==> src/rtl/rom_fetch_scheduler_pkg.sv <==
`timescale 1ns/1ps
// Shared constants and types for the column-index ROM fetch scheduler.
// The defaults here describe the SpMV build: four column FIFOs fed from a
// single 13-bit-addressed ROM port.
package rom_fetch_scheduler_pkg;

  localparam int unsigned CHANNEL_NUM     = 4;
  localparam int unsigned COL_ID_SIZE     = 13;
  localparam int unsigned COL_FIFO_DEPTH  = 16;
  localparam int unsigned COL_ROM_LATENCY = 1;

  typedef enum logic [1:0] {
    ST_IDLE  = 2'd0,
    ST_RUN   = 2'd1,
    ST_DRAIN = 2'd2,
    ST_DONE  = 2'd3
  } fetch_state_e;

  // Channel index that follows idx on a ring of ch channels.
  function automatic int unsigned ring_next(input int unsigned idx, input int unsigned ch);
    return (idx + 32'd1 >= ch) ? 32'd0 : idx + 32'd1;
  endfunction

endpackage

==> src/rtl/rom_fetch_scheduler_chk.sv <==
`timescale 1ns/1ps
// Protocol checks for the fetch scheduler, kept apart from the datapath.
module rom_fetch_scheduler_chk
  import rom_fetch_scheduler_pkg::*;
#(
  parameter int unsigned CH = CHANNEL_NUM
) (
  input logic          clk,
  input logic          rst,
  input logic [CH-1:0] fifo_rd_i,
  input logic [CH-1:0] cred_full_i,
  input logic [CH-1:0] gnt_i,
  input logic [CH-1:0] fifo_wr_en_i
);

  // A pop into a full credit counter with no matching grant means a consumer
  // popped a FIFO that the scheduler believes is empty.
  credit_overflow_a: assert property (@(posedge clk) disable iff (rst)
    (fifo_rd_i & cred_full_i & ~gnt_i) == '0);

  // Only one FIFO is written per cycle.
  wr_onehot_a: assert property (@(posedge clk) disable iff (rst)
    $onehot0(fifo_wr_en_i));

endmodule

==> src/rtl/rom_fetch_scheduler_rr_arbiter.sv <==
`timescale 1ns/1ps
// Rotating-priority arbiter: scans the request vector starting at ptr_i and
// wraps around, granting the first requester it meets. Purely combinational;
// the owner keeps the pointer register.
module rom_fetch_scheduler_rr_arbiter
  import rom_fetch_scheduler_pkg::*;
#(
  parameter int unsigned CH    = CHANNEL_NUM,
  parameter int unsigned IDX_W = (CH > 1) ? $clog2(CH) : 1
) (
  input  logic [CH-1:0]    req_i,
  input  logic [IDX_W-1:0] ptr_i,
  output logic [CH-1:0]    gnt_o,
  output logic [IDX_W-1:0] gnt_idx_o,
  output logic             gnt_vld_o
);

  // Walk the ring from the pointer; only the first hit takes the grant.
  always_comb begin
    logic [IDX_W-1:0] cand;
    logic             take;
    gnt_o     = '0;
    gnt_idx_o = '0;
    gnt_vld_o = 1'b0;
    cand      = '0;
    take      = 1'b0;
    for (int unsigned off = 0; off < CH; off++) begin
      cand         = IDX_W'((32'(ptr_i) + off) % CH);
      take         = req_i[cand] & ~gnt_vld_o;
      gnt_o[cand]  = take;
      gnt_idx_o    = take ? cand : gnt_idx_o;
      gnt_vld_o    = gnt_vld_o | take;
    end
  end

endmodule

==> src/rtl/rom_fetch_scheduler.sv <==
`timescale 1ns/1ps
// Shares one column-index ROM port among CH column FIFOs for an SpMV pass.
// Each channel walks [start, end); one read is issued per cycle round-robin,
// gated by a per-FIFO credit counter so in-flight reads can never overflow.
module rom_fetch_scheduler
  import rom_fetch_scheduler_pkg::*;
#(
  parameter int unsigned CH          = CHANNEL_NUM,
  parameter int unsigned ADDR_W      = COL_ID_SIZE,
  parameter int unsigned FIFO_DEPTH  = COL_FIFO_DEPTH,
  parameter int unsigned ROM_LATENCY = COL_ROM_LATENCY
) (
  input  logic                 clk,
  input  logic                 rst,
  input  logic                 start,
  input  logic [ADDR_W*CH-1:0] start_addr,
  input  logic [ADDR_W*CH-1:0] end_addr,
  input  logic [CH-1:0]        fifo_rd,
  output logic [ADDR_W-1:0]    rom_addr,
  output logic [CH-1:0]        fifo_wr_en,
  output logic                 busy,
  output logic                 done
);

  localparam int unsigned IDX_W  = (CH > 1) ? $clog2(CH) : 1;
  localparam int unsigned CRED_W = $clog2(FIFO_DEPTH + 1);

  fetch_state_e      state_q, state_d;
  logic [ADDR_W-1:0] cur_q [CH];
  logic [ADDR_W-1:0] cur_d [CH];
  logic [ADDR_W-1:0] end_q [CH];
  logic [ADDR_W-1:0] end_d [CH];
  logic [CRED_W-1:0] credit_q [CH];
  logic [CRED_W-1:0] credit_d [CH];
  logic [IDX_W-1:0]  ptr_q, ptr_d;
  logic              pipe_vld_q [ROM_LATENCY];
  logic              pipe_vld_d [ROM_LATENCY];
  logic [IDX_W-1:0]  pipe_idx_q [ROM_LATENCY];
  logic [IDX_W-1:0]  pipe_idx_d [ROM_LATENCY];
  logic [ADDR_W-1:0] rom_addr_q, rom_addr_d;
  logic [CH-1:0]     fifo_wr_en_q, fifo_wr_en_d;
  logic              busy_q, busy_d;
  logic              done_q, done_d;

  logic [CH-1:0]     req_s;
  logic [CH-1:0]     gnt_s;
  logic [CH-1:0]     cred_full_s;
  logic [IDX_W-1:0]  gnt_idx_s;
  logic              gnt_vld_s;
  logic              all_done_s;
  logic              inflight_s;

  // Per-channel eligibility and pass-level status from registered state only.
  always_comb begin
    req_s       = '0;
    cred_full_s = '0;
    all_done_s  = 1'b1;
    inflight_s  = 1'b0;
    for (int i = 0; i < CH; i++) begin
      req_s[i]       = (state_q == ST_RUN) && (cur_q[i] != end_q[i]) && (credit_q[i] != '0);
      cred_full_s[i] = (credit_q[i] == CRED_W'(FIFO_DEPTH));
      all_done_s     = all_done_s & (cur_q[i] == end_q[i]);
    end
    for (int j = 0; j < ROM_LATENCY; j++) begin
      inflight_s = inflight_s | pipe_vld_q[j];
    end
  end

  rom_fetch_scheduler_rr_arbiter #(
    .CH    (CH),
    .IDX_W (IDX_W)
  ) u_arb (
    .req_i     (req_s),
    .ptr_i     (ptr_q),
    .gnt_o     (gnt_s),
    .gnt_idx_o (gnt_idx_s),
    .gnt_vld_o (gnt_vld_s)
  );

  // Next-state: issue, credit bookkeeping, latency pipe and pass sequencing.
  always_comb begin
    state_d    = state_q;
    cur_d      = cur_q;
    end_d      = end_q;
    credit_d   = credit_q;
    busy_d     = busy_q;
    done_d     = 1'b0;

    // Credits: pop returns one, grant consumes one, both together cancel.
    for (int i = 0; i < CH; i++) begin
      case ({fifo_rd[i], gnt_s[i]})
        2'b10:   credit_d[i] = cred_full_s[i] ? credit_q[i] : credit_q[i] + CRED_W'(1);
        2'b01:   credit_d[i] = credit_q[i] - CRED_W'(1);
        default: credit_d[i] = credit_q[i];
      endcase
    end

    // Issue: the granted channel's address goes to the ROM and advances.
    if (gnt_vld_s) begin
      cur_d[gnt_idx_s] = cur_q[gnt_idx_s] + ADDR_W'(1);
      rom_addr_d       = cur_q[gnt_idx_s];
      ptr_d            = IDX_W'(ring_next(32'(gnt_idx_s), CH));
    end else begin
      rom_addr_d       = rom_addr_q;
      ptr_d            = ptr_q;
    end

    // Stage 0 lines up with rom_addr; the last stage drives the write strobe.
    pipe_vld_d[0] = gnt_vld_s;
    pipe_idx_d[0] = gnt_idx_s;
    for (int j = 1; j < ROM_LATENCY; j++) begin
      pipe_vld_d[j] = pipe_vld_q[j-1];
      pipe_idx_d[j] = pipe_idx_q[j-1];
    end
    fifo_wr_en_d = '0;
    if (pipe_vld_q[ROM_LATENCY-1]) begin
      fifo_wr_en_d[pipe_idx_q[ROM_LATENCY-1]] = 1'b1;
    end else begin
      fifo_wr_en_d = '0;
    end

    case (state_q)
      ST_IDLE: begin
        if (start) begin
          for (int i = 0; i < CH; i++) begin
            cur_d[i] = start_addr[i*ADDR_W +: ADDR_W];
            end_d[i] = end_addr[i*ADDR_W +: ADDR_W];
          end
          busy_d  = 1'b1;
          state_d = ST_RUN;
        end else begin
          state_d = ST_IDLE;
        end
      end
      ST_RUN: begin
        if (all_done_s) begin
          state_d = ST_DRAIN;
        end else begin
          state_d = ST_RUN;
        end
      end
      ST_DRAIN: begin
        if (!inflight_s) begin
          state_d = ST_DONE;
          done_d  = 1'b1;
          busy_d  = 1'b0;
        end else begin
          state_d = ST_DRAIN;
        end
      end
      ST_DONE: begin
        state_d = ST_IDLE;
      end
      default: begin
        state_d = ST_IDLE;
      end
    endcase
  end

  // State and output registers; reset aborts any pass in progress.
  always_ff @(posedge clk or posedge rst) begin
    if (rst) begin
      state_q      <= ST_IDLE;
      ptr_q        <= '0;
      rom_addr_q   <= '0;
      fifo_wr_en_q <= '0;
      busy_q       <= 1'b0;
      done_q       <= 1'b0;
      for (int i = 0; i < CH; i++) begin
        cur_q[i]    <= '0;
        end_q[i]    <= '0;
        credit_q[i] <= CRED_W'(FIFO_DEPTH);
      end
      for (int j = 0; j < ROM_LATENCY; j++) begin
        pipe_vld_q[j] <= 1'b0;
        pipe_idx_q[j] <= '0;
      end
    end else begin
      state_q      <= state_d;
      ptr_q        <= ptr_d;
      rom_addr_q   <= rom_addr_d;
      fifo_wr_en_q <= fifo_wr_en_d;
      busy_q       <= busy_d;
      done_q       <= done_d;
      cur_q        <= cur_d;
      end_q        <= end_d;
      credit_q     <= credit_d;
      pipe_vld_q   <= pipe_vld_d;
      pipe_idx_q   <= pipe_idx_d;
    end
  end

  assign rom_addr   = rom_addr_q;
  assign fifo_wr_en = fifo_wr_en_q;
  assign busy       = busy_q;
  assign done       = done_q;

  rom_fetch_scheduler_chk #(
    .CH (CH)
  ) u_chk (
    .clk          (clk),
    .rst          (rst),
    .fifo_rd_i    (fifo_rd),
    .cred_full_i  (cred_full_s),
    .gnt_i        (gnt_s),
    .fifo_wr_en_i (fifo_wr_en_q)
  );

endmodule

==> config.mk <==
export PLATFORM = ihp-sg13g2
export DESIGN_NAME = rom_fetch_scheduler
export DESIGN_NICKNAME = d
export VERILOG_FILES = /design/src/rtl/rom_fetch_scheduler_pkg.sv /design/src/rtl/rom_fetch_scheduler_chk.sv /design/src/rtl/rom_fetch_scheduler_rr_arbiter.sv /design/src/rtl/rom_fetch_scheduler.sv
export SDC_FILE = /design/constraint.sdc
export NUM_CORES = 1
export LEC_CHECK = 0
export BUFFER_PORTS_ARGS = -buffer_cell sg13g2_buf_4
export CORE_UTILIZATION = 40
export DETAILED_ROUTE_END_ITERATION = 16
export HOLD_SLACK_MARGIN = 0.15
export PLACE_DENSITY = 0.67
export SLEW_MARGIN = 25
export SYNTH_ARGS = -nofsm -noshare
export SYNTH_HDL_FRONTEND = slang
export SYNTH_HIERARCHICAL = 1
export SYNTH_SLANG_ARGS = --single-unit
==> constraint.sdc <==
create_clock -name clk -period 3.7 [get_ports clk]
set_input_delay 0.185 -clock clk [delete_from_list [all_inputs] [get_ports clk]]
set_output_delay 0.185 -clock clk [all_outputs]
set_load 0.03 [all_outputs]
==> results of run 1 <==
## power by group
group	switching, W	internal, W
logic	0.00107	0.00102
clock network	0.000573	0.00129
registers	0.000328	0.00285
total	0.00197	0.00516
## flip-flops by register name (all words and copies together), names as in the netlist
| register | flops |
|---|---|
| credit_q | 20 |
| fifo_wr_en | 4 |
| rom_addr | 13 |
| state_q | 2 |
| pipe_idx_q | 2 |
| end_q | 52 |
| ptr_q | 2 |
| inflight_s | 1 |
| done | 1 |
| cur_q | 52 |
| busy | 1 |
## stage by stage
step	power, W	util	std cells	hold WS (ns)	area (um2)
after global placement	0.00515	0.461	887	0.280	16000
after floorplan	0.00466	-	732	0.247	14100
after detailed placement	0.00519	0.461	887	0.282	16000
after global routing	0.00745	0.558	1056	0.299	19300
after CTS	0.00713	0.558	1056	0.288	19300
final	0.00713	0.558	1056	0.288	19300
## cell usage in the layout (no fill, tap or decap), types with 4 or more instances in the layout
cell and count:
a21o_1 6, a21oi_1 35, a221oi_1 4, a22oi_1 4
and2_1 8, and3_1 7, and4_1 6, buf_1 71
buf_16 16, buf_4 129, buf_8 33, dfrbpq_1 150
dlygate4sd3_1 110, inv_1 21, mux2_1 70, mux4_1 13
nand2_1 67, nand2b_1 15, nand3_1 5, nand4_1 14
nor2_1 58, nor2b_1 10, nor3_1 7, nor4_1 15
o21ai_1 94, xnor2_1 53, xor2_1 32
## critical path: stages, from the launching register on
cell and delay [ns]:
dfrbpq_1 0.20, xor2_1 0.11, nor4_1 0.17, nand4_1 0.15
nor4_1 0.35, nor2b_1 0.22, nand2b_1 0.10, o21ai_1 0.06
a221oi_1 0.19, buf_2 0.23, buf_1 0.27, mux4_1 0.28
and4_1 0.25, nand3_1 0.13, xor2_1 0.22, a21oi_1 0.12
a21o_1 0.12
## layout make-up
type | instances | area [um2]
Fill cell | 1758 | 15300
Sequential cell | 150 | 7350
Multi-Input combinational cell | 525 | 6190
Timing Repair Buffer | 311 | 4190
Clock buffer | 49 | 1500
Inverter | 11 | 59.9
Clock inverter | 10 | 54.4
## layer usage
layer	global-route usage	vias up	wire length, um
Metal1	-	3332	-
Metal2	0.229	2991	17600
Metal3	0.138	172	14200
Metal4	0.00408	3	1480
Metal5	0	-	33
## worst min path at each step
stage	startpoint	endpoint	slack, ns	cells past startpoint
finish	pipe_idx_q[1]	fifo_wr_en[1]	0.29	1
floorplan	pipe_idx_q[0]	fifo_wr_en[0]	0.25	1
CTS	pipe_idx_q[1]	fifo_wr_en[1]	0.29	1
detailed placement	pipe_idx_q[1]	fifo_wr_en[1]	0.28	1
global route	start_addr[1]	cur_q[40]	0.30	4
global placement	pipe_idx_q[1]	fifo_wr_en[1]	0.28	1
## synthesized netlist by cell type, drive strengths merged
master	number	area [um2]
xnor2	53	769
mux2	70	1270
and2	8	72.6
nand2	67	486
a21o	6	76.2
xor2	32	464
inv	11	59.9
a21oi	35	318
buf	46	501
and4	6	87.1
nand2b	15	136
o21ai	94	853
nand3	5	45.4
nor2b	10	90.7
nor4	16	174
or2	1	9.07
nor2	58	421
a22oi	4	43.4
a221oi	4	58.1
nor3	7	63.5
and3	7	88.9
dfrbpq	150	7350
mux4	13	495
nand4	14	152
## timing repair
item / 4_1_cts / 5_1_grt
gates resized for setup: 0 / 1
endpoints found under the hold margin: 113 / 0
endpoints found under the setup margin: 0 / 19
hold buffers: 110 / 0
## cells by family after synthesis
logic type                Yosys count
muxes                              83
AOI/OAI and AO/OA                 143
buffers and inverters              57
xor gates and xnor gates           85
DFF                               150
and+or+nand+nor                   214
==> results.sh, run 1 <==
export IMPL_grt_overflow_total=0
export IMPL_cp_max_fo=8
export IMPL_fin_crit_sh=0.894
export IMPL_rows=49
export IMPL_p_leak_nw=1140
export IMPL_path_clk_slew_ns=0.03
export IMPL_grt_usage=0.0905
export IMPL_hold_class="register to register"
export IMPL_num_vias=6498
export IMPL_max_cap_viol_count=0
export IMPL_synth_xor_area_share=0.0876
export IMPL_syn_avg_cell_area_um2=19.2
export IMPL_totalWireLength_mm=33.4
export IMPL_worst_slack_ns=0.393
export IMPL_cts_setup_buffers=0
export IMPL_cts_inserted_buffers=49
export IMPL_drt_iter0_drc=362
export IMPL_grt_max_degree=17
export IMPL_fp_dieW_um=223
export IMPL_endpoint_kind="register"
export IMPL_synthSimpleGateAreaFrac=0.130
export IMPL_dp_hpwl_mm=25.0
export IMPL_finalSetupTns_ns=0
export IMPL_grt_pass1_vias=6679
export IMPL_io_pins=130
export IMPL_yosysUniqueCellTypes=28
export IMPL_status="finished, violations left"
export IMPL_antenna_found_initial=0
export IMPL_r2r_cells=16
export IMPL_violations="fanout limit"
export IMPL_dieArea_um2=49600
export IMPL_muxShareOfSynthArea=0.125
export IMPL_slew_headroom=0.848
export IMPL_setup_viol=0
export IMPL_pre_cts_ws_ns=0.296
export IMPL_area_growth_pct=37.4
export IMPL_wl_per_cell_um=31.6
export IMPL_clock_sinks=150
export IMPL_core_area_um2=34700
export IMPL_antenna_left=0
export IMPL_nWellTaps=0
export IMPL_critical_path_class="register to register"
export IMPL_syn_num_nets=843
export IMPL_fmax_mhz=302
export IMPL_synth_compound_area_frac=0.0957
export IMPL_clockRootBuffer="buf_8"
export IMPL_reg2reg_slack_ns=0.39
export IMPL_arrival_ns=3.56
export IMPL_final_min_clock_period_ns=3.31
export IMPL_drive_gt1_frac=0.170
export IMPL_ys_warn_count=4
export IMPL_r2r_end="cur_q[9]"
export IMPL_grt_pass1_wl_mm=49.7
export IMPL_finalClockSkew_ns=0.0209
export IMPL_final_hold_viol_count=0
export IMPL_synth_seq_cells=150
export IMPL_drv_fanout=1
export IMPL_reg2reg_from="cur_q[25]"
export IMPL_viasPerCell=6.15
export IMPL_clockBufferDepth=3
export IMPL_antenna_cells=0
export IMPL_crit_path_start="cur_q[25]"
export IMPL_netlist_area_um2=14100
export IMPL_insertion_delay_ns=0.38
export IMPL_worst_pin_slew_ns=0.381
export IMPL_synth_comb_area_leader="simple AND/OR/NAND/NOR gates"
export IMPL_drc=0
export IMPL_htreeDepth=5
export IMPL_pwr_density_cell_nw_per_um2=369
export IMPL_required_ns=3.95
export IMPL_portBuffers=129
export IMPL_tritoncts="done"
export IMPL_die_y_um=223
export IMPL_dr_pass1_iters=4
export IMPL_startpoint_type="register"
export IMPL_endpoint="cur_q[9]"
export IMPL_yosysSeqAreaShare=0.522
export IMPL_finalMaxSlewViolations=0
export IMPL_gp_congestion=0.529
export IMPL_rsz0062_at_grt="false"
export IMPL_start_util=0.406
export IMPL_irDropWorstVdd_v=0.0193
export IMPL_layout_nets=1159
export IMPL_synthCells=732
(Power assumes the default switching activity.)
==> run 2: changes to the inputs <==
--- a/config.mk
+++ b/config.mk
@@ -10,6 +10,7 @@
 export DETAILED_ROUTE_END_ITERATION = 16
 export HOLD_SLACK_MARGIN = 0.15
 export PLACE_DENSITY = 0.67
+export REMOVE_ABC_BUFFERS = 1
 export SLEW_MARGIN = 25
 export SYNTH_ARGS = -nofsm -noshare
 export SYNTH_HDL_FRONTEND = slang
==> run 2 against run 1 <==
Against the previous run:
- the flow still finishes with violations (fanout limit)
- worst hold slack worse by 0.0013 ns
- first-iteration DRC count did not move
- worst setup slack improved by 0.066 ns
==> results.sh, run 2 (same netlist as run 1, synthesis figures left out) <==
export IMPL_final_hold_viol_count=0
export IMPL_reg2reg_from="cur_q[45]"
export IMPL_endpoint="cur_q[51]"
export IMPL_rsz0062_at_grt="false"
export IMPL_power_frac_comb=0.295
export IMPL_p_int_w=0.00518
export IMPL_violations="fanout limit"
export IMPL_final_cell_mix="dfrbpq_1 (150), buf_4 (130), dlygate4sd3_1 (109)"
export IMPL_finalMaxSlewViolations=0
export IMPL_cts_inserted_buffers=49
export IMPL_startpoint_type="register"
export IMPL_worstPathCellList="xor2_1 > nor4_1 > nand4_1 > nor4_1 > nor2b_1 > inv_1 > o21ai_1 > a221oi_1 > buf_2 > buf_2 > mux4_1 > and4_1 > buf_1 > nand4_1 > xnor2_1 > nor2_1 > o21ai_1"
export IMPL_regArea_um2=7350
export IMPL_portBuffers=129
export IMPL_arrival_ns=3.48
export IMPL_fin_crit_sh=0.876
export IMPL_path_clk_slew_ns=0.03
export IMPL_viasPerCell=6.03
export IMPL_hold_slack_ns=0.287
export IMPL_cts_resized=0
export IMPL_clockRootBuffer="buf_8"
export IMPL_p_seq_frac=0.445
export IMPL_dr_wl_metal3_mm=14.3
export IMPL_crit_path_start="cur_q[45]"
export IMPL_die_y_um=223
export IMPL_layout_nets=1171
export IMPL_power_switching_w=0.00193
export IMPL_r2r_cells=17
export IMPL_drv_fanout=1
export IMPL_slew_headroom=0.834
export IMPL_worst_slack_ns=0.459
export IMPL_area_growth_pct=37.9
export IMPL_drive_gt1_frac=0.170
export IMPL_core_area_um2=34700
export IMPL_grt_usage=0.0878
export IMPL_fillers=1768
export IMPL_fp_dieW_um=223
export IMPL_layout_commonest_cell="dfrbpq_1"
export IMPL_antenna_cells=0
export IMPL_fmax_mhz=309
export IMPL_pwr_density_cell_nw_per_um2=366
export IMPL_wl_per_cell_um=30.1
export IMPL_r2r_end="cur_q[51]"
export IMPL_required_ns=3.94
export IMPL_gp_congestion=0.540
export IMPL_grt_pass1_wl_mm=49.0
export IMPL_grt_pass1_vias=6758
export IMPL_multi_input_area_um2=6170
export IMPL_dr_pass1_iters=5
export IMPL_slowest_stage="nor4_1"
export IMPL_fin_util=0.560
export IMPL_num_vias=6442
export IMPL_wl_metal2_mm=16.8
export IMPL_nWellTaps=0
export IMPL_pre_cts_ws_ns=0.259
export IMPL_antenna_found_initial=0
export IMPL_dp_hpwl_mm=24.7
export IMPL_critical_path_max_stage_delay_ns=0.39
export IMPL_setup_viol=0
export IMPL_drc=0
export IMPL_status="finished, violations left"
export IMPL_start_util=0.406
export IMPL_critical_path_class="register to register"
export IMPL_antenna_left=0
export IMPL_reg2reg_slack_ns=0.46
export IMPL_grt_overflow_total=0
export IMPL_hold_class="register to register"
export IMPL_clock_power_share=0.261
export IMPL_p_leak_nw=1140
export IMPL_grt_max_degree=17
export IMPL_drt_iter0_drc=362
export IMPL_p_sw_frac=0.271
export IMPL_clock_sinks=150
export IMPL_dieArea_um2=49600
export IMPL_endpoint_kind="register"
export IMPL_finalPower_w=0.00711
export IMPL_clockBufferDepth=3
export IMPL_rows=49
export IMPL_irDropWorstVdd_v=0.00846
export IMPL_wl_metal4_um=991
export IMPL_max_cap_viol_count=0
export IMPL_insertion_delay_ns=0.38
export IMPL_finalClockSkew_ns=0.0171
export IMPL_worst_pin_slew_ns=0.417
export IMPL_htreeDepth=5
export IMPL_cp_max_fo=6
export IMPL_final_min_clock_period_ns=3.24
export IMPL_totalWireLength_mm=32.1
export IMPL_tritoncts="done"
export IMPL_reg_top3="cur_q (52), end_q (52), credit_q (20)"
export IMPL_io_pins=130
## run 2: critical path, delay by kind of cell, from the launching register on
kind / cells / cell delay (ns)
xor gates and xnor gates: 2 / 0.30
buffers and inverters: 4 / 0.58
DFF: 1 / 0.19
muxes: 1 / 0.24
and+or+nand+nor: 7 / 1.42
AOI/OAI and AO/OA: 3 / 0.37
## run 2: cell type report
| cell class | instances | share of cell area |
|---|---|---|
| flip-flops and latches | 150 | 0.378 |
| multi-input cells | 525 | 0.318 |
| repair buffers | 323 | 0.220 |
| clock buffers | 49 | 0.0774 |
| inverters | 11 | 0.00308 |
| clock inverters | 10 | 0.00280 |
## run 2: repair_timing
item                       in CTS  in global routing
setup buffers                   0                  3
hold buffers                  109                  0
setup endpoints to repair       0                 20
hold endpoints to repair      109                  0
## run 2: worst min path at each step
stage | start | endpoint | slack [ns] | cells past startpoint
detailed placement | pipe_idx_q[0] | fifo_wr_en[0] | 0.27 | 1
global placement | pipe_idx_q[0] | fifo_wr_en[0] | 0.27 | 1
global route | rst | end_q[10] | 0.29 | 3
finish | pipe_idx_q[0] | fifo_wr_en[0] | 0.29 | 1
floorplan | pipe_idx_q[0] | fifo_wr_en[0] | 0.25 | 1
CTS | pipe_idx_q[0] | fifo_wr_en[0] | 0.28 | 1
## run 2: per-layer routing
layer / up-vias / share of wire / global-route usage
Metal2: 2908 / 0.52 / 0.214
Metal3: 174 / 0.45 / 0.144
Metal5: - / 0.00078 / 0
Metal4: 2 / 0.031 / 0
Metal1: 3358 / - / -
## run 2: power by group through the flow
| stage | Combinational, W | Sequential, W | Clock (W) |
|---|---|---|---|
| 2_1_floorplan | 0.00138 | 0.00315 | 0 |
| 3_3_place_gp | 0.00197 | 0.00317 | 0 |
| 3_5_place_dp | 0.00199 | 0.00317 | 0 |
| 4_1_cts | 0.00208 | 0.00316 | 0.00186 |
| 5_1_grt | 0.00229 | 0.00320 | 0.00195 |
| 6_report | 0.00210 | 0.00316 | 0.00185 |
## run 2: through the flow
step | cells | area (um2) | setup TNS, ns
2_1_floorplan | 686 | 13600 | -4.74
3_3_place_gp | 897 | 16100 | 0
3_5_place_dp | 897 | 16100 | 0
4_1_cts | 1065 | 19400 | 0
5_1_grt | 1068 | 19400 | 0
6_report | 1068 | 19400 | 0
